===== config.mk =====
export PLATFORM = asap7
export DESIGN_NAME = hazard_ctrl_flat
export DESIGN_NICKNAME = d
export VERILOG_FILES = /design/src/rtl/hazard_ctrl_pkg.sv /design/src/rtl/hazard_ctrl_if.sv /design/src/rtl/hazard_decode.sv /design/src/rtl/hazard_ctrl.sv /design/src/flat_wrapper.sv
export SDC_FILE = /design/constraint.sdc
export NUM_CORES = 1
export LEC_CHECK = 0
export ABC_CLOCK_PERIOD_IN_PS = 365
export BUFFER_PORTS_ARGS = -buffer_cell BUFx2_ASAP7_75t_R
export CAP_MARGIN = 20
export CORE_MARGIN = 2.5
export CORE_UTILIZATION = 45
export CORNER = TC
export CTS_CLUSTER_DIAMETER = 8
export DETAILED_ROUTE_END_ITERATION = 16
export GPL_ROUTABILITY_DRIVEN = 1
export GPL_TIMING_DRIVEN = 0
export PLACE_DENSITY = 0.7
export RECOVER_POWER = 100
export SETUP_SLACK_MARGIN = 50.0
export SLEW_MARGIN = 10
export SYNTH_ARGS = -nofsm -noshare
export SYNTH_HDL_FRONTEND = slang
export SYNTH_SLANG_ARGS = --single-unit

===== constraint.sdc =====
# times in ps, capacitances in fF
create_clock -name clk -period 365 [get_ports clk]
set_input_delay 18.25 -clock clk [delete_from_list [all_inputs] [get_ports clk]]
set_output_delay 18.25 -clock clk [all_outputs]
set_load 3 [all_outputs]

===== src/rtl/hazard_ctrl_pkg.sv =====
// Shared encodings for the MIPS hazard/forwarding controller: opcodes, stage
// record layouts, forwarding select codes and the Tuse/Tnew timing helpers.
package hazard_ctrl_pkg;

  localparam logic [5:0] OP_RTYPE = 6'h00;
  localparam logic [5:0] OP_JAL   = 6'h03;
  localparam logic [5:0] OP_BEQ   = 6'h04;
  localparam logic [5:0] OP_ORI   = 6'h0d;
  localparam logic [5:0] OP_LUI   = 6'h0f;
  localparam logic [5:0] OP_LW    = 6'h23;
  localparam logic [5:0] OP_SW    = 6'h2b;
  localparam logic [5:0] OP_LINK  = 6'h3f;

  localparam logic [5:0] FN_JR   = 6'h08;
  localparam logic [5:0] FN_MFHI = 6'h10;
  localparam logic [5:0] FN_MFLO = 6'h12;
  localparam logic [5:0] FN_MULT = 6'h18;
  localparam logic [5:0] FN_DIV  = 6'h1a;
  localparam logic [5:0] FN_ADDU = 6'h21;
  localparam logic [5:0] FN_SUBU = 6'h23;

  localparam logic [4:0] REG_RA = 5'd31;

  // Tuse: cycles until the operand is consumed, counted from D.
  localparam logic [1:0] TUSE_D = 2'd0;
  localparam logic [1:0] TUSE_E = 2'd1;
  localparam logic [1:0] TUSE_M = 2'd2;

  // Tnew: cycles until the result exists, counted from entry into E.
  localparam logic [1:0] TNEW_NONE = 2'd0;
  localparam logic [1:0] TNEW_ALU  = 2'd1;
  localparam logic [1:0] TNEW_LOAD = 2'd2;

  localparam logic [1:0] FWD_D_RF     = 2'b00;
  localparam logic [1:0] FWD_D_ALU_M  = 2'b01;
  localparam logic [1:0] FWD_D_PC8_M  = 2'b10;

  localparam logic [1:0] FWD_RSE_RF    = 2'b00;
  localparam logic [1:0] FWD_RSE_ALU_M = 2'b01;
  localparam logic [1:0] FWD_RSE_W     = 2'b10;
  localparam logic [1:0] FWD_RTE_RF    = 2'b00;
  localparam logic [1:0] FWD_RTE_W     = 2'b01;
  localparam logic [1:0] FWD_RTE_ALU_M = 2'b10;
  localparam logic [1:0] FWD_E_PC8_M   = 2'b11;

  localparam logic [1:0] FWD_RTM_M = 2'b00;
  localparam logic [1:0] FWD_RTM_W = 2'b01;

  typedef enum logic [1:0] {
    KIND_ALU = 2'd0,
    KIND_DM  = 2'd1,
    KIND_PC8 = 2'd2
  } kind_e;

  typedef enum logic [1:0] {
    MD_NONE = 2'd0,
    MD_MULT = 2'd1,
    MD_DIV  = 2'd2
  } md_op_e;

  typedef struct packed {
    logic [4:0] rs;
    logic [4:0] rt;
    logic [4:0] dest;
    kind_e      kind;
    logic [1:0] tnew;
    logic       use_rs;
    logic       use_rt;
    logic [1:0] tuse_rs;
    logic [1:0] tuse_rt;
    md_op_e     md_op;
    logic       is_md;
  } dec_t;

  typedef struct packed {
    logic [4:0] rs;
    logic [4:0] rt;
    logic [4:0] dest;
    kind_e      kind;
    logic [1:0] tnew;
    md_op_e     md_op;
  } e_stage_t;

  // M keeps only what later checks read; rs and md_op are dead once past E.
  typedef struct packed {
    logic [4:0] rt;
    logic [4:0] dest;
    kind_e      kind;
    logic [1:0] tnew;
  } m_stage_t;

  function automatic logic [1:0] tnew_step(input logic [1:0] t);
    return (t == 2'd0) ? 2'd0 : t - 2'd1;
  endfunction

  function automatic logic raw_hazard(input logic [4:0] src, input logic [1:0] tuse,
                                      input logic [4:0] dest, input logic [1:0] tnew);
    return (src != 5'd0) && (src == dest) && (tnew > tuse);
  endfunction

endpackage


===== src/rtl/hazard_ctrl_if.sv =====
// Control bundle between the datapath (master) and the hazard controller (slave).
interface hazard_ctrl_if;
  // No valid/ready: IR_D is presented every cycle and every output is a pure
  // combinational function of IR_D and the controller's shadow state.
  logic [31:0] IR_D;
  logic        Stall;
  logic [1:0]  ForwardRSD;
  logic [1:0]  ForwardRTD;
  logic [1:0]  ForwardRSE;
  logic [1:0]  ForwardRTE;
  logic [1:0]  ForwardRTM;
  logic        MD_Start;
  logic        MD_Busy;

  modport master (
    output IR_D,
    input  Stall, ForwardRSD, ForwardRTD, ForwardRSE, ForwardRTE, ForwardRTM,
    input  MD_Start, MD_Busy
  );

  modport slave (
    input  IR_D,
    output Stall, ForwardRSD, ForwardRTD, ForwardRSE, ForwardRTE, ForwardRTM,
    output MD_Start, MD_Busy
  );
endinterface


===== src/rtl/hazard_decode.sv =====
// Combinational D-stage decode: register fields, destination, result kind and
// the Tuse/Tnew timing the hazard unit needs.
module hazard_decode
  import hazard_ctrl_pkg::*;
(
  input  logic [31:0] ir_i,
  output dec_t        dec_o
);

  logic [5:0] op;
  logic [5:0] funct;
  logic [4:0] rd;
  logic       unused_shamt;

  assign op           = ir_i[31:26];
  assign funct        = ir_i[5:0];
  assign rd           = ir_i[15:11];
  assign unused_shamt = ^ir_i[10:6];

  always_comb begin
    dec_o         = '0;
    dec_o.rs      = ir_i[25:21];
    dec_o.rt      = ir_i[20:16];
    dec_o.kind    = KIND_ALU;
    dec_o.md_op   = MD_NONE;
    case (op)
      OP_RTYPE: begin
        case (funct)
          FN_ADDU, FN_SUBU: begin
            dec_o.dest    = rd;
            dec_o.tnew    = TNEW_ALU;
            dec_o.use_rs  = 1'b1;
            dec_o.tuse_rs = TUSE_E;
            dec_o.use_rt  = 1'b1;
            dec_o.tuse_rt = TUSE_E;
          end
          FN_MULT, FN_DIV: begin
            dec_o.use_rs  = 1'b1;
            dec_o.tuse_rs = TUSE_E;
            dec_o.use_rt  = 1'b1;
            dec_o.tuse_rt = TUSE_E;
            dec_o.md_op   = (funct == FN_DIV) ? MD_DIV : MD_MULT;
            dec_o.is_md   = 1'b1;
          end
          FN_MFHI, FN_MFLO: begin
            dec_o.dest    = rd;
            dec_o.tnew    = TNEW_ALU;
            dec_o.use_rs  = 1'b1;
            dec_o.tuse_rs = TUSE_E;
            dec_o.is_md   = 1'b1;
          end
          FN_JR: begin
            dec_o.use_rs  = 1'b1;
            dec_o.tuse_rs = TUSE_D;
          end
          default: ;
        endcase
      end
      OP_ORI, OP_LUI: begin
        dec_o.dest    = ir_i[20:16];
        dec_o.tnew    = TNEW_ALU;
        dec_o.use_rs  = 1'b1;
        dec_o.tuse_rs = TUSE_E;
      end
      OP_LW: begin
        dec_o.dest    = ir_i[20:16];
        dec_o.kind    = KIND_DM;
        dec_o.tnew    = TNEW_LOAD;
        dec_o.use_rs  = 1'b1;
        dec_o.tuse_rs = TUSE_E;
      end
      OP_SW: begin
        dec_o.use_rs  = 1'b1;
        dec_o.tuse_rs = TUSE_E;
        dec_o.use_rt  = 1'b1;
        dec_o.tuse_rt = TUSE_M;
      end
      OP_BEQ: begin
        dec_o.use_rs  = 1'b1;
        dec_o.tuse_rs = TUSE_D;
        dec_o.use_rt  = 1'b1;
        dec_o.tuse_rt = TUSE_D;
      end
      OP_JAL: begin
        dec_o.dest = REG_RA;
        dec_o.kind = KIND_PC8;
        dec_o.tnew = TNEW_ALU;
      end
      OP_LINK: begin
        dec_o.dest = ir_i[20:16];
        dec_o.kind = KIND_PC8;
        dec_o.tnew = TNEW_ALU;
      end
      default: ;
    endcase
  end

endmodule


===== src/rtl/hazard_ctrl.sv =====
// Hazard and forwarding controller for the 5-stage MIPS pipeline: shadows the
// E/M/W destinations, raises Stall, picks forwarding sources, times mult/div.
module hazard_ctrl
  import hazard_ctrl_pkg::*;
#(
  parameter int MULT_CYCLES = 5,
  parameter int DIV_CYCLES  = 10
) (
  input  logic          clk,
  input  logic          reset_n,
  hazard_ctrl_if.slave  hz_if
);

  localparam int MD_MAX = (MULT_CYCLES > DIV_CYCLES) ? MULT_CYCLES : DIV_CYCLES;
  localparam int CNT_W  = $clog2(MD_MAX + 1);
  localparam logic [CNT_W-1:0] MULT_LOAD = CNT_W'(MULT_CYCLES);
  localparam logic [CNT_W-1:0] DIV_LOAD  = CNT_W'(DIV_CYCLES);

  dec_t             dec;
  e_stage_t         e_q, e_d;
  m_stage_t         m_q, m_d;
  logic [4:0]       w_dest_q, w_dest_d;
  logic [CNT_W-1:0] md_cnt_q, md_cnt_d;
  logic             stall;
  logic             md_start;
  logic             md_busy;

  hazard_decode u_decode (
    .ir_i  (hz_if.IR_D),
    .dec_o (dec)
  );

  assign md_start = (e_q.md_op != MD_NONE);
  assign md_busy  = (md_cnt_q != '0);

  always_comb begin
    stall = 1'b0;
    if (dec.use_rs && (raw_hazard(dec.rs, dec.tuse_rs, e_q.dest, e_q.tnew) ||
                       raw_hazard(dec.rs, dec.tuse_rs, m_q.dest, m_q.tnew)))
      stall = 1'b1;
    if (dec.use_rt && (raw_hazard(dec.rt, dec.tuse_rt, e_q.dest, e_q.tnew) ||
                       raw_hazard(dec.rt, dec.tuse_rt, m_q.dest, m_q.tnew)))
      stall = 1'b1;
    // HI/LO readers and new mult/div wait until the unit drains.
    if (dec.is_md && (md_start || md_busy))
      stall = 1'b1;
  end

  // A stalled D instruction leaves a bubble in E; M and W always advance.
  // Every producer reaches W with Tnew 0, so W only needs its destination.
  always_comb begin
    e_d = '0;
    if (!stall) begin
      e_d.rs    = dec.rs;
      e_d.rt    = dec.rt;
      e_d.dest  = dec.dest;
      e_d.kind  = dec.kind;
      e_d.tnew  = dec.tnew;
      e_d.md_op = dec.md_op;
    end
    m_d.rt   = e_q.rt;
    m_d.dest = e_q.dest;
    m_d.kind = e_q.kind;
    m_d.tnew = tnew_step(e_q.tnew);
    w_dest_d = m_q.dest;
  end

  always_comb begin
    md_cnt_d = '0;
    if (md_start)
      md_cnt_d = (e_q.md_op == MD_DIV) ? DIV_LOAD : MULT_LOAD;
    else if (md_busy)
      md_cnt_d = md_cnt_q - CNT_W'(1);
  end

  always_ff @(posedge clk or negedge reset_n) begin
    if (!reset_n) begin
      e_q      <= '0;
      m_q      <= '0;
      w_dest_q <= '0;
      md_cnt_q <= '0;
    end else begin
      e_q      <= e_d;
      m_q      <= m_d;
      w_dest_q <= w_dest_d;
      md_cnt_q <= md_cnt_d;
    end
  end

  function automatic logic [1:0] fwd_d_code(input logic [4:0] src, input m_stage_t m);
    if (src != 5'd0 && src == m.dest && m.tnew == 2'd0) begin
      if (m.kind == KIND_PC8) return FWD_D_PC8_M;
      if (m.kind == KIND_ALU) return FWD_D_ALU_M;
    end
    return FWD_D_RF;
  endfunction

  // A ready M result beats W; a load still in M falls through to the W check.
  function automatic logic [1:0] fwd_e_code(input logic [4:0] src, input m_stage_t m,
                                            input logic [4:0] w_dest,
                                            input logic [1:0] code_alu,
                                            input logic [1:0] code_w);
    if (src != 5'd0 && src == m.dest && m.tnew == 2'd0) begin
      if (m.kind == KIND_PC8) return FWD_E_PC8_M;
      if (m.kind == KIND_ALU) return code_alu;
    end
    if (src != 5'd0 && src == w_dest) return code_w;
    return 2'b00;
  endfunction

  assign hz_if.Stall      = stall;
  assign hz_if.ForwardRSD = fwd_d_code(dec.rs, m_q);
  assign hz_if.ForwardRTD = fwd_d_code(dec.rt, m_q);
  assign hz_if.ForwardRSE = fwd_e_code(e_q.rs, m_q, w_dest_q, FWD_RSE_ALU_M, FWD_RSE_W);
  assign hz_if.ForwardRTE = fwd_e_code(e_q.rt, m_q, w_dest_q, FWD_RTE_ALU_M, FWD_RTE_W);
  assign hz_if.ForwardRTM = (m_q.rt != 5'd0 && m_q.rt == w_dest_q) ? FWD_RTM_W : FWD_RTM_M;
  assign hz_if.MD_Start   = md_start;
  assign hz_if.MD_Busy    = md_busy;

endmodule


===== src/flat_wrapper.sv =====
// flat-port wrapper written by rule: the top's interface ports become plain ports
module hazard_ctrl_flat import hazard_ctrl_pkg::*;
#(
  parameter int MULT_CYCLES = 5,
  parameter int DIV_CYCLES  = 10
)
  (clk, reset_n, hz_if_IR_D, hz_if_Stall, hz_if_ForwardRSD, hz_if_ForwardRTD, hz_if_ForwardRSE, hz_if_ForwardRTE, hz_if_ForwardRTM, hz_if_MD_Start, hz_if_MD_Busy);
  hazard_ctrl_if hz_if_i ();
  input  logic clk;
  input  logic reset_n;
  input wire logic [$bits(hz_if_i.IR_D)-1:0] hz_if_IR_D;
  output wire logic [$bits(hz_if_i.Stall)-1:0] hz_if_Stall;
  output wire logic [$bits(hz_if_i.ForwardRSD)-1:0] hz_if_ForwardRSD;
  output wire logic [$bits(hz_if_i.ForwardRTD)-1:0] hz_if_ForwardRTD;
  output wire logic [$bits(hz_if_i.ForwardRSE)-1:0] hz_if_ForwardRSE;
  output wire logic [$bits(hz_if_i.ForwardRTE)-1:0] hz_if_ForwardRTE;
  output wire logic [$bits(hz_if_i.ForwardRTM)-1:0] hz_if_ForwardRTM;
  output wire logic [$bits(hz_if_i.MD_Start)-1:0] hz_if_MD_Start;
  output wire logic [$bits(hz_if_i.MD_Busy)-1:0] hz_if_MD_Busy;
  assign hz_if_i.IR_D = hz_if_IR_D;
  assign hz_if_Stall = hz_if_i.Stall;
  assign hz_if_ForwardRSD = hz_if_i.ForwardRSD;
  assign hz_if_ForwardRTD = hz_if_i.ForwardRTD;
  assign hz_if_ForwardRSE = hz_if_i.ForwardRSE;
  assign hz_if_ForwardRTE = hz_if_i.ForwardRTE;
  assign hz_if_ForwardRTM = hz_if_i.ForwardRTM;
  assign hz_if_MD_Start = hz_if_i.MD_Start;
  assign hz_if_MD_Busy = hz_if_i.MD_Busy;
  hazard_ctrl #(.MULT_CYCLES(MULT_CYCLES), .DIV_CYCLES(DIV_CYCLES)) u_core (.clk(clk), .reset_n(reset_n), .hz_if(hz_if_i));
endmodule

After elaboration in Yosys (flattened, before gate mapping)

Index checks and enable logic that the tools add are counted.
W data, S select, Z words.

Add/subtract/negate cells: 2
$lt $le $gt $ge: 4
Equal/unequal tests: 25
Multiplexer cells: 65
Reductions and logical operators: 46

Operators with widths:

| kind                 | number |
|---|---|
| $mux W2              | 24 |
| $eq A5 B5 Y1         | 9 |
| $eq A6 B6 Y1 const B | 5 |
| $mux W1              | 28 |
| $reduce_bool A5 Y1   | 5 |
| $eq A6 B5 Y1 const B | 4 |
| $reduce_or A4 Y1     | 6 |
| $mux W21             | 1 |
| $logic_and A1 B1 Y1  | 20 |
| $eq A6 B4 Y1 const B | 3 |
| $pmux W5 S3          | 1 |
| $mux W4              | 3 |
| $pmux W2 S2          | 3 |
| $gt A2 B2 Y1         | 4 |
| $reduce_or A7 Y1     | 1 |
| $eq A6 B2 Y1 const B | 1 |
| $eq A6 B3 Y1 const B | 1 |
| $logic_not A2 Y1     | 3 |
| $logic_not A6 Y1     | 1 |
| $pmux W2 S3          | 1 |
| $reduce_or A2 Y1     | 3 |
| $reduce_or A6 Y1     | 1 |
| $mux W5              | 1 |
| $reduce_or A5 Y1     | 1 |
| other kinds (8)      | 12 |

Register bits: 44
Bits of input ports: 34
Word-level logic and storage cells: 154

Logic depth before layout (Yosys ltp)

Gate-level depths: netlist (run 1).

Word-level depth: 12
Mapped depth: 8

Hierarchy

A second synthesis (run 1) with hierarchy kept.

Cell total of the unflattened synthesis: 271
Area total of the unflattened synthesis: 39.964 um2

By module, submodules not included:

| module        | times used | cells an instance | area an instance (um2) |
|---|---|---|---|
| hazard_ctrl   | 1          | 212               | 34.569 |
| hazard_decode | 1          | 59                | 5.395 |

Worst setup path after synthesis (run 1)

Ideal clock, no wire load.

Kind: input to register
Start: input port hz_if_IR_D[30]
End: register u_core.e_q[11] (netlist bit)
Library setup time: 21.8 ps
Data arrival time: 304.6 ps
Data required time: 343.2 ps
Path slack: 38.6 ps
Cell stages on the path: 8
Buffers on the path: 2
Cell sequence: BUFx3 OR4x1 OR5x1 OA211x2 AO221x1 AOI22x1 BUFx6f AND4x2

RTL lines:

| what                 | RTL line           | RTL |
|---|---|---|
| from (decl)          | flat_wrapper.sv:11 | `input wire logic [$bits(hz_if_i.IR_D)-1:0] hz_if_IR_D;` |
| to (signal assigned) | hazard_ctrl.sv:78  | `e_q <= '0;` |
| to (signal assigned) | hazard_ctrl.sv:83  | `e_q <= e_d;` |
| to (decl)            | hazard_ctrl.sv:20  | `e_stage_t e_q, e_d;` |

Worst setup path in the final report (run 1)

Start: register u_core.md_cnt_q[0]
End: output port hz_if_Stall

Longest elaborated chain between the ends: 4

Ends and longest elaborated chain:

| what                   | RTL line           | RTL |
|---|---|---|
| from (decl)            | hazard_ctrl.sv:23  | `logic [CNT_W-1:0] md_cnt_q, md_cnt_d;` |
| from (signal assigned) | hazard_ctrl.sv:86  | `md_cnt_q <= md_cnt_d;` |
| $reduce_bool A4 Y1     | hazard_ctrl.sv:34  | `assign md_busy = (md_cnt_q != '0);` |
| $logic_or A1 B1 Y1     | hazard_ctrl.sv:45  | `if (dec.is_md && (md_start \|\| md_busy))` |
| $logic_and A1 B1 Y1    | hazard_ctrl.sv:45  |  |
| $mux W1                | hazard_ctrl.sv:45  |  |
| to (decl)              | flat_wrapper.sv:12 | `output wire logic [$bits(hz_if_i.Stall)-1:0] hz_if_Stall;` |

No other way between the ends.

==> flow_summary.json, run 1 <==
{
  "status": "finished with violations",
  "violations": "setup timing",
  "fin_skew_ps": 5.285,
  "placed_cell_area_sq_um": 48.10,
  "final_common_cell": "BUFx2",
  "crit_top_cell": "AND3x1",
  "first_pass_iters": 4,
  "worstMarginPinSlew_ps": 183.6,
  "period_needed_ps": 369.0,
  "ys.flop_type": "DFFASRHQNx1",
  "dieArea_sq_um": 212.6,
  "fmax_ghz": 2.710,
  "ff_latch_area_sq_um": 16.30,
  "synth_top_area_share_pct": 39.45,
  "nets": 456,
  "ant_nets": 0,
  "area_growth_pct": 30.87,
  "numCtsBuffers": 5,
  "setup_viol": 1,
  "insertion_delay_ps": 56,
  "start_util_pct": 47.36,
  "final.setup.worst_slack_ps": -4.017,
  "slew_violations": 0,
  "fillers": 456,
  "grt_max_degree": 44,
  "ioPinCount": 47,
  "core_sq_um": 87.25,
  "vias_per_cell": 6.527,
  "slowest_delay_ps": 68,
  "layout_common_cells": "BUFx2, DFFASRHQNx1, TIEHIx1, INVx1, AND4x1",
  "clockBufferDepth": 2,
  "die_width_um": 14.58,
  "hold_violations": 0,
  "dieHeight_um": 14.58,
  "critical_path_arrival_ps": 351,
  "layout-drive-gt1-share_pct": 43.03,
  "root_buffer": "BUFx2",
  "yosysWarnings": 1,
  "crit_slowest_cell": "DFFASRHQNx1",
  "post-route-util_pct": 61.98,
  "cts_htree_levels": 2,
  "grt_pass1_wl_um": 1456,
  "wl_um": 909,
  "ys_ff_latch": 43,
  "endpoint_kind": "primary output",
  "critPathMaxFanout": 10,
  "tritoncts": "built",
  "fin_crit_sh_pct": 101.1,
  "grt_pass1_vias": 3024,
  "drtIter0Drc": 65,
  "async_reset_ff_share_pct": 100.0,
  "drv_cap": 0,
  "avgRoutedWirePerCell_um": 1.851,
  "grtUsageTotal_pct": 5.178,
  "critical_path_required_ps": 347,
  "drc": 0,
  "grt_setup_unrepaired": "true",
  "crit_type": "register to primary output",
  "synth_top_area_cell": "DFFASRHQNx1",
  "antenna_cells": 0,
  "cp_num_buf_inv": 2,
  "final_area_sq_um": 54.08,
  "row_count": 34,
  "crit_family": "simple AND/OR/NAND/NOR gates",
  "grt-ovfl-total": 0,
  "gp_congestion": 0.5292,
  "hold_path.class": "primary input to register",
  "syn_area_sq_um": 41.32,
  "yosysSeqAreaShare_pct": 39.45,
  "multi_input_area_sq_um": 22.92,
  "cts.sinks": 43,
  "dp_hpwl_um": 670.9,
  "port_buffers": 36,
  "synth_cells": 284,
  "synth_cell_type_count": 30,
  "avgSynthCellArea_sq_um": 0.1455,
  "crit_chain": "AND3x1 > AND2x2 > AND3x1 > OR4x1 > BUFx3 > NAND3x2 > BUFx6f",
  "ir_worst_vdd_mv": 2.295,
  "p_leak_nw": 42.60,
  "vias": 3205,
  "p_per_area_nw_per_um2": 5145,
  "clk_pin_slew_ps": 40,
  "slew_headroom_pct": 42.63,
  "start_kind": "register",
  "post-place-ws_ps": 10.44,
  "yosys-top-cells-area": "DFFASRHQNx1, XOR2x2, XNOR2x2, AND4x1, INVx1"
}
[power by group]
part | switching, mW | internal, mW | leakage [nW]
clock network | 0.0463 | 0.0294 | 0.819
logic | 0.0437 | 0.0519 | 35.0
registers | 0.00661 | 0.100 | 6.75
total | 0.0966 | 0.182 | 42.6
[per-layer routing]
metal,wire (um),global-route usage (%),vias up
M1,-,-,1240
M2,321,10.45,1760
M3,456,10.79,186
M4,97,2.058,19
M5,34,1.831,0
M6,0,0,0
M7,0,0,-
[flip-flops by register name (all words and copies together) (netlist names)]
name / flops
u_core.e_q: 20
u_core.m_q: 9
u_core.md_cnt_q: 4
u_core.w_dest_d: 5
u_core.w_dest_q: 5
[worst reg2reg max path: stages, from the launching register on]
cell and delay (ps):
DFFASRHQNx1 81, XNOR2x2 37, OR3x1 21, OA33x2 29, AO31x2 26, AND2x4 22, BUFx12f 18, BUFx3 26
AND4x2 38
[metrics by stage]
stage          total power, mW  setup TNS, ps  hold slack [ps]  cells
2_1_floorplan           0.1732              0           -2.913    326
3_3_place_gp            0.1913              0            45.56    430
3_5_place_dp            0.1920              0            45.42    430
4_1_cts                 0.2766         -5.120            2.289    488
5_1_grt                 0.2868         -14.68            4.964    491
6_report                0.2782         -4.017            5.558    491
[final cells by class]
cell class / instances / share of cell area [%]
Buffer: 10 / 2.615
Clock buffer: 7 / 1.186
Clock inverter: 1 / 0.1618
Inverter: 37 / 2.993
Multi-Input combinational cell: 192 / 42.38
Sequential cell: 43 / 30.14
Tap cell: 68 / 3.667
Tie cell: 44 / 3.559
Timing Repair Buffer: 89 / 13.29
[kinds of logic (layout without fill, tap and decap cells)]
kind of cell | after synthesis | in the layout | share of synthesized area, %
simple gates | 107 | 107 | 25.58
compound gates | 40 | 40 | 11.22
xor+xnor | 45 | 45 | 17.47
flops | 43 | 43 | 39.45
other cells | 2 | 44 | 0.2117
buf+inv | 47 | 144 | 6.069
[synthesized netlist by cell type, types with 5 or more instances]
cell type    count
BUFx2            7
AND5x1           5
OR4x1           11
AND3x1          11
AND2x2           8
XNOR2x2         21
AO221x1          7
OAI21x1          6
OR3x1           13
XOR2x2          24
NAND2x1          8
AND4x1          27
INVx1           37
DFFASRHQNx1     43
AO21x1          10
OR5x1            7
OA21x2           8
NOR2x1           9
[final timing paths]
kind                            cells past startpoint                 end  slack (ps)                from
worst max-delay path                                7         hz_if_Stall          -4  u_core.md_cnt_q[0]
worst min-delay path                                4       u_core.e_q[5]           6      hz_if_IR_D[31]
worst max register to register                      8      u_core.e_q[11]          52  u_core.w_dest_d[2]
worst min register to register                      1       u_core.m_q[3]          50       u_core.e_q[5]
max in group asynchronous                           2       u_core.e_q[0]         318             reset_n
min in group asynchronous                           2  u_core.w_dest_d[4]           9             reset_n
[repair_timing]
action / 4_1_cts / 5_1_grt
pin swaps: 11 / 6
endpoints found under the setup margin: 19 / 19
hold buffers: 30 / 0
hold endpoints to repair: 61 / 0
resized for setup: 18 / 9
setup buffers: 20 / 3
(Power assumes the default switching activity.)
==> run 2: changes to the inputs <==
Settings changed: CORE_UTILIZATION 45 to 50, PLACE_DENSITY 0.7 to 0.76.
==> run 2 against run 1 <==
The flow still finishes with violations (setup timing). Global-route usage is 0.41 points higher. Sequential share of layout area down 0.23 points. First-iteration DRC count rose by 55%. Sequential power is essentially flat. Critical path type unchanged. Largest power group unchanged.
==> flow_summary.json, run 2 (same netlist as run 1, synthesis figures left out) <==
{
  "status": "finished with violations",
  "violations": "setup timing",
  "crit_type": "register to primary output",
  "layout_common_cells": "BUFx2, DFFASRHQNx1, TIEHIx1, INVx1, BUFx3",
  "vias_per_cell": 6.403,
  "largest_reg_flops": 20,
  "grt_max_degree": 44,
  "post-route-util_pct": 69.93,
  "dieArea_sq_um": 198.5,
  "port_buffers": 36,
  "setup_viol": 1,
  "grtUsageTotal_pct": 5.592,
  "die_width_um": 14.09,
  "wl_um": 918,
  "vias": 3176,
  "grt_setup_unrepaired": "true",
  "period_needed_ps": 367.0,
  "first_pass_iters": 4,
  "dieHeight_um": 14.09,
  "grt_pass1_wl_um": 1463,
  "cts_htree_levels": 2,
  "ioPinCount": 47,
  "hold_path.class": "primary input to register",
  "slowest_delay_ps": 74,
  "crit_chain": "BUFx3 > XOR2x2 > AND4x1 > AND3x1 > OA21x2 > AOI22x1 > BUFx6f > NAND3x2 > BUFx6f",
  "start_kind": "register",
  "tritoncts": "built",
  "critical_path_required_ps": 347,
  "drv_cap": 0,
  "fmax_ghz": 2.725,
  "final.setup.worst_slack_ps": -2.004,
  "grt-ovfl-total": 0,
  "endpoint_kind": "primary output",
  "clk_pin_slew_ps": 44,
  "core_sq_um": 77.92,
  "ant_nets": 0,
  "crit_top_cell": "BUFx6f",
  "drtIter0Drc": 101,
  "worstMarginPinSlew_ps": 183.9,
  "regMostFlops": "u_core.e_q",
  "dp.cells": 426,
  "stdcell_count": 496,
  "drc": 0,
  "area_growth_pct": 31.86,
  "avgRoutedWirePerCell_um": 1.851,
  "fin_crit_sh_pct": 100.5,
  "nets": 465,
  "slew_headroom_pct": 42.54,
  "crit_slowest_cell": "DFFASRHQNx1",
  "root_buffer": "BUFx2",
  "final_common_cell": "BUFx2",
  "fillers": 388,
  "gp_congestion": 0.5421,
  "layout-drive-gt1-share_pct": 44.21,
  "cts.sinks": 43,
  "slew_violations": 0,
  "hold_violations": 0,
  "insertion_delay_ps": 57,
  "fin_skew_ps": 5.986,
  "critPathMaxFanout": 2,
  "ir_worst_vdd_mv": 2.059,
  "clockBufferDepth": 2,
  "numCtsBuffers": 5,
  "grt_pass1_vias": 3044,
  "cp_num_buf_inv": 3,
  "dp_hpwl_um": 659.4,
  "setup_tns_ps": -2.004,
  "crit_family": "flip-flops",
  "p_leak_nw": 43.73,
  "antenna_cells": 0,
  "row_count": 32,
  "top_regs": "u_core.e_q (20), u_core.m_q (9)",
  "start_util_pct": 53.03,
  "p_per_area_nw_per_um2": 5003,
  "critical_path_arrival_ps": 349
}
## run 2: changes by cell type in the layout (fill, tap and decap cells not counted), sizes merged
cell / delta
BUF: +7
INV: +2
## run 2: layout make-up
cell class	instances	area (sq um)	share of cell area, %
plain buffers	10	1.371	2.515
clock buffers	5	0.3645	0.6690
clock inverters	3	0.2916	0.5352
inverters	37	1.618	2.970
multi-input cells	192	22.80	41.85
flip-flops and latches	43	16.30	29.92
well taps	64	1.866	3.425
tie cells	44	1.925	3.532
repair buffers	98	7.946	14.58
## run 2: timing repair
item | CTS | global route
gates resized for setup | 21 | 9
endpoints found under the setup margin | 19 | 17
endpoints found under the hold margin | 61 | 0
pin swaps | 15 | 8
hold buffers | 31 | 0
gates cloned | 0 | 0
setup buffers | 25 | 6
## run 2: report_power, final
part	switching [mW]	total, mW	internal (mW)
clock	0.0508	0.0696	0.0188
sequential	0.00617	0.106	0.100
combinational	0.0443	0.0967	0.0523
total	0.101	0.273	0.171
## run 2: through the flow
stage | setup slack, ps | total power [mW] | cell area [sq um] | hold WS, ps
floorplan | 46.27 | 0.1732 | 43.49 | -2.913
global placement | 11.82 | 0.1910 | 47.98 | 45.41
detailed placement | 10.45 | 0.1921 | 47.98 | 45.86
CTS | -1.061 | 0.2720 | 53.71 | 1.765
global route | -12.48 | 0.2821 | 54.49 | 0.8639
finish | -2.004 | 0.2726 | 54.49 | 2.306
## run 2: layer usage
metal  routed length, um  track usage, %
M4                   100           2.246
M7                     0               0
M5                    38           1.900
M3                   457           11.54
M2                   322           11.44
M6                     0               0
## run 2: worst paths after layout
check                                        start             end  slack (ps)  cells past startpoint
worst max-delay path                 u_core.e_q[7]     hz_if_Stall          -2                      9
worst min-delay path                hz_if_IR_D[17]   u_core.e_q[7]           2                      3
worst max register to register  u_core.w_dest_d[0]  u_core.e_q[17]          43                      9
worst min register to register       u_core.e_q[5]   u_core.m_q[3]          48                      1
max in group asynchronous                  reset_n   u_core.m_q[1]         318                      2
min in group asynchronous                  reset_n   u_core.e_q[7]           5                      2
## run 2: worst reg2reg max path, delay by kind of cell, from the launching register on
family	cells	stage delay, ps
AOI/OAI and AO/OA	2	37
buffers and inverters	4	105
and+or+nand+nor	2	62
xor gates and xnor gates	1	28
DFF	1	74
==> run 3: changes to the inputs <==
Settings changed: GPL_TIMING_DRIVEN 0 to default.
==> run 3 against run 2 <==
The flow now finishes without violations. Critical path depth rose by 1. Clock skew fell by 0.40 ps. Non-clock buffer count fell by 9. Clock power rose by 7.9%. Worst setup slack improved by 11 ps. Clock-buffer cell count rose by 2. Wire length fell by 2.3%. Critical endpoint is now u_core.e_q[11]. Largest cell class unchanged.
==> flow_summary.json, run 3 (same netlist as run 1, synthesis figures left out) <==
{
  "dieHeight_um": 14.09,
  "vias": 3181,
  "clockBufferDepth": 2,
  "crit_chain": "BUFx2 > XOR2x2 > NAND3x1 > OA33x2 > AO31x2 > AND2x4 > BUFx2 > BUFx2 > BUFx12f > AND4x2",
  "final.setup.worst_slack_ps": 8.649,
  "start_kind": "register",
  "grt_max_degree": 44,
  "setup_tns_ps": 0,
  "r2r.worst_path.cells": 10,
  "first_pass_iters": 3,
  "p_per_area_nw_per_um2": 5213,
  "critPathMaxFanout": 11,
  "fin_total_pwr_uw": 276.4,
  "ir_worst_vdd_mv": 1.521,
  "layout_common_cells": "BUFx2, DFFASRHQNx1, TIEHIx1, INVx1, AND4x1",
  "die_width_um": 14.09,
  "crit_type": "register to register",
  "critical_path_arrival_ps": 396,
  "r2r_start": "u_core.e_q[6]",
  "dp.cells": 429,
  "grtUsageTotal_pct": 5.419,
  "hold_path.class": "primary input to register",
  "slew_violations": 0,
  "layout-drive-gt1-share_pct": 42.32,
  "grt_pass1_wl_um": 1427,
  "fin_skew_ps": 5.582,
  "worstMarginPinSlew_ps": 185.2,
  "p_leak_nw": 40.66,
  "numCtsBuffers": 5,
  "drc": 0,
  "avgRoutedWirePerCell_um": 1.842,
  "top_regs": "u_core.e_q (20), u_core.m_q (9)",
  "hp-start": "hz_if_IR_D[1]",
  "grt-ovfl-total": 0,
  "dr_wl_m3_um": 455,
  "insertion_delay_ps": 55,
  "dp_hpwl_um": 675.9,
  "slowest_delay_ps": 71,
  "dieArea_sq_um": 198.5,
  "hold_depth": 4,
  "wl_m2_um": 310,
  "row_count": 32,
  "clk_pin_slew_ps": 40,
  "final_common_cell": "BUFx2",
  "root_buffer": "BUFx2",
  "gp_congestion": 0.5443,
  "ioPinCount": 47,
  "drtIter0Drc": 126,
  "crit_slowest_cell": "DFFASRHQNx1",
  "ant_nets": 0,
  "cts.sinks": 43,
  "hold_violations": 0,
  "fin_crit_sh_pct": 97.63,
  "holdWs_ps": 6.590,
  "nets": 456,
  "crit_start": "u_core.e_q[6]",
  "stdcell_count": 487,
  "start_util_pct": 53.03,
  "post-place-ws_ps": 26.55,
  "cts_htree_levels": 2,
  "antenna_cells": 0,
  "slew_headroom_pct": 42.13,
  "period_needed_ps": 356.4,
  "setup_viol": 0,
  "area_growth_pct": 28.33,
  "critical_path_required_ps": 405,
  "largest_reg_flops": 20,
  "core_sq_um": 77.92,
  "regMostFlops": "u_core.e_q",
  "wl_um": 897,
  "status": "finished, final reports clean",
  "grt_setup_unrepaired": "true",
  "port_buffers": 40,
  "fmax_ghz": 2.806,
  "grt_pass1_vias": 2970,
  "m4_length_um": 106,
  "vias_per_cell": 6.532,
  "drv_cap": 0,
  "endpoint_kind": "register",
  "tritoncts": "built",
  "crit_top_cell": "BUFx2"
}
-- run 3: changes by cell type in the layout (fill, tap and decap cells not counted) --
cell,delta
BUFx10,+1
BUFx12f,-1
BUFx2,+12
BUFx3,-16
BUFx4f,+1
BUFx6f,-4
INVx4,-1
INVx6,-1
NAND3x1,+1
NAND3x2,-1
NOR2x1,+1
NOR2x2,-1
OR4x1,+1
OR4x2,-1
-- run 3: worst paths after layout --
check                                 end  slack, ps
hold / removal              u_core.e_q[1]          7
hold reg to reg             u_core.m_q[3]         46
setup reg to reg           u_core.e_q[11]          9
setup / recovery           u_core.e_q[11]          9
max in group asynchronous  u_core.e_q[20]        317
min in group asynchronous   u_core.e_q[6]          8
-- run 3: stage by stage --
step                      cell area (sq um)  util (%)
after global routing                  53.03     68.06
after global placement                47.84     61.40
after detailed placement              47.84     61.40
after floorplan                       43.49         -
final                                 53.03     68.06
after CTS                             52.07     66.82
-- run 3: area by class of cell --
| type | instances | area, sq um |
|---|---|---|
| Clock buffer | 7 | 0.6415 |
| Timing Repair Buffer | 99 | 7.990 |
| Tie cell | 44 | 1.925 |
| Multi-Input combinational cell | 192 | 22.60 |
| Fill cell | 420 | 24.89 |
| Inverter | 37 | 1.618 |
| Sequential cell | 43 | 16.30 |
| Tap cell | 64 | 1.866 |
| Clock inverter | 1 | 0.08748 |
-- run 3: worst max-delay path, delay by kind of cell (launching register included) --
kind | cells | cell delay [ps]
flip-flops | 1 | 71
AND/OR/NAND/NOR | 3 | 68
buffers and inverters | 4 | 112
AO/OA/AOI/OAI | 2 | 58
XOR/XNOR | 1 | 28
-- run 3: per-layer routing --
metal	global-route usage, %	part of all wire, %	vias to the layer above
M1	-	-	1241
M2	11.44	35	1713
M3	11.18	51	203
M4	1.945	12	24
M5	1.695	2.9	0
M6	0	0	0
M7	0	0	-
-- run 3: power by group --
group          internal, mW  total (mW)  switching (mW)
registers             0.100       0.107         0.00701
logic                0.0508      0.0940          0.0432
clock network        0.0294      0.0751          0.0457
total                 0.180       0.276          0.0959
-- run 3: timing repair --
action                     in CTS  in global routing
setup buffers                  11                  9
hold buffers                   28                  1
setup endpoints to repair      13                 21
pin swaps                      12                  6
hold endpoints to repair       60                  1
cloned                          0                  1
resized for setup              14                  9
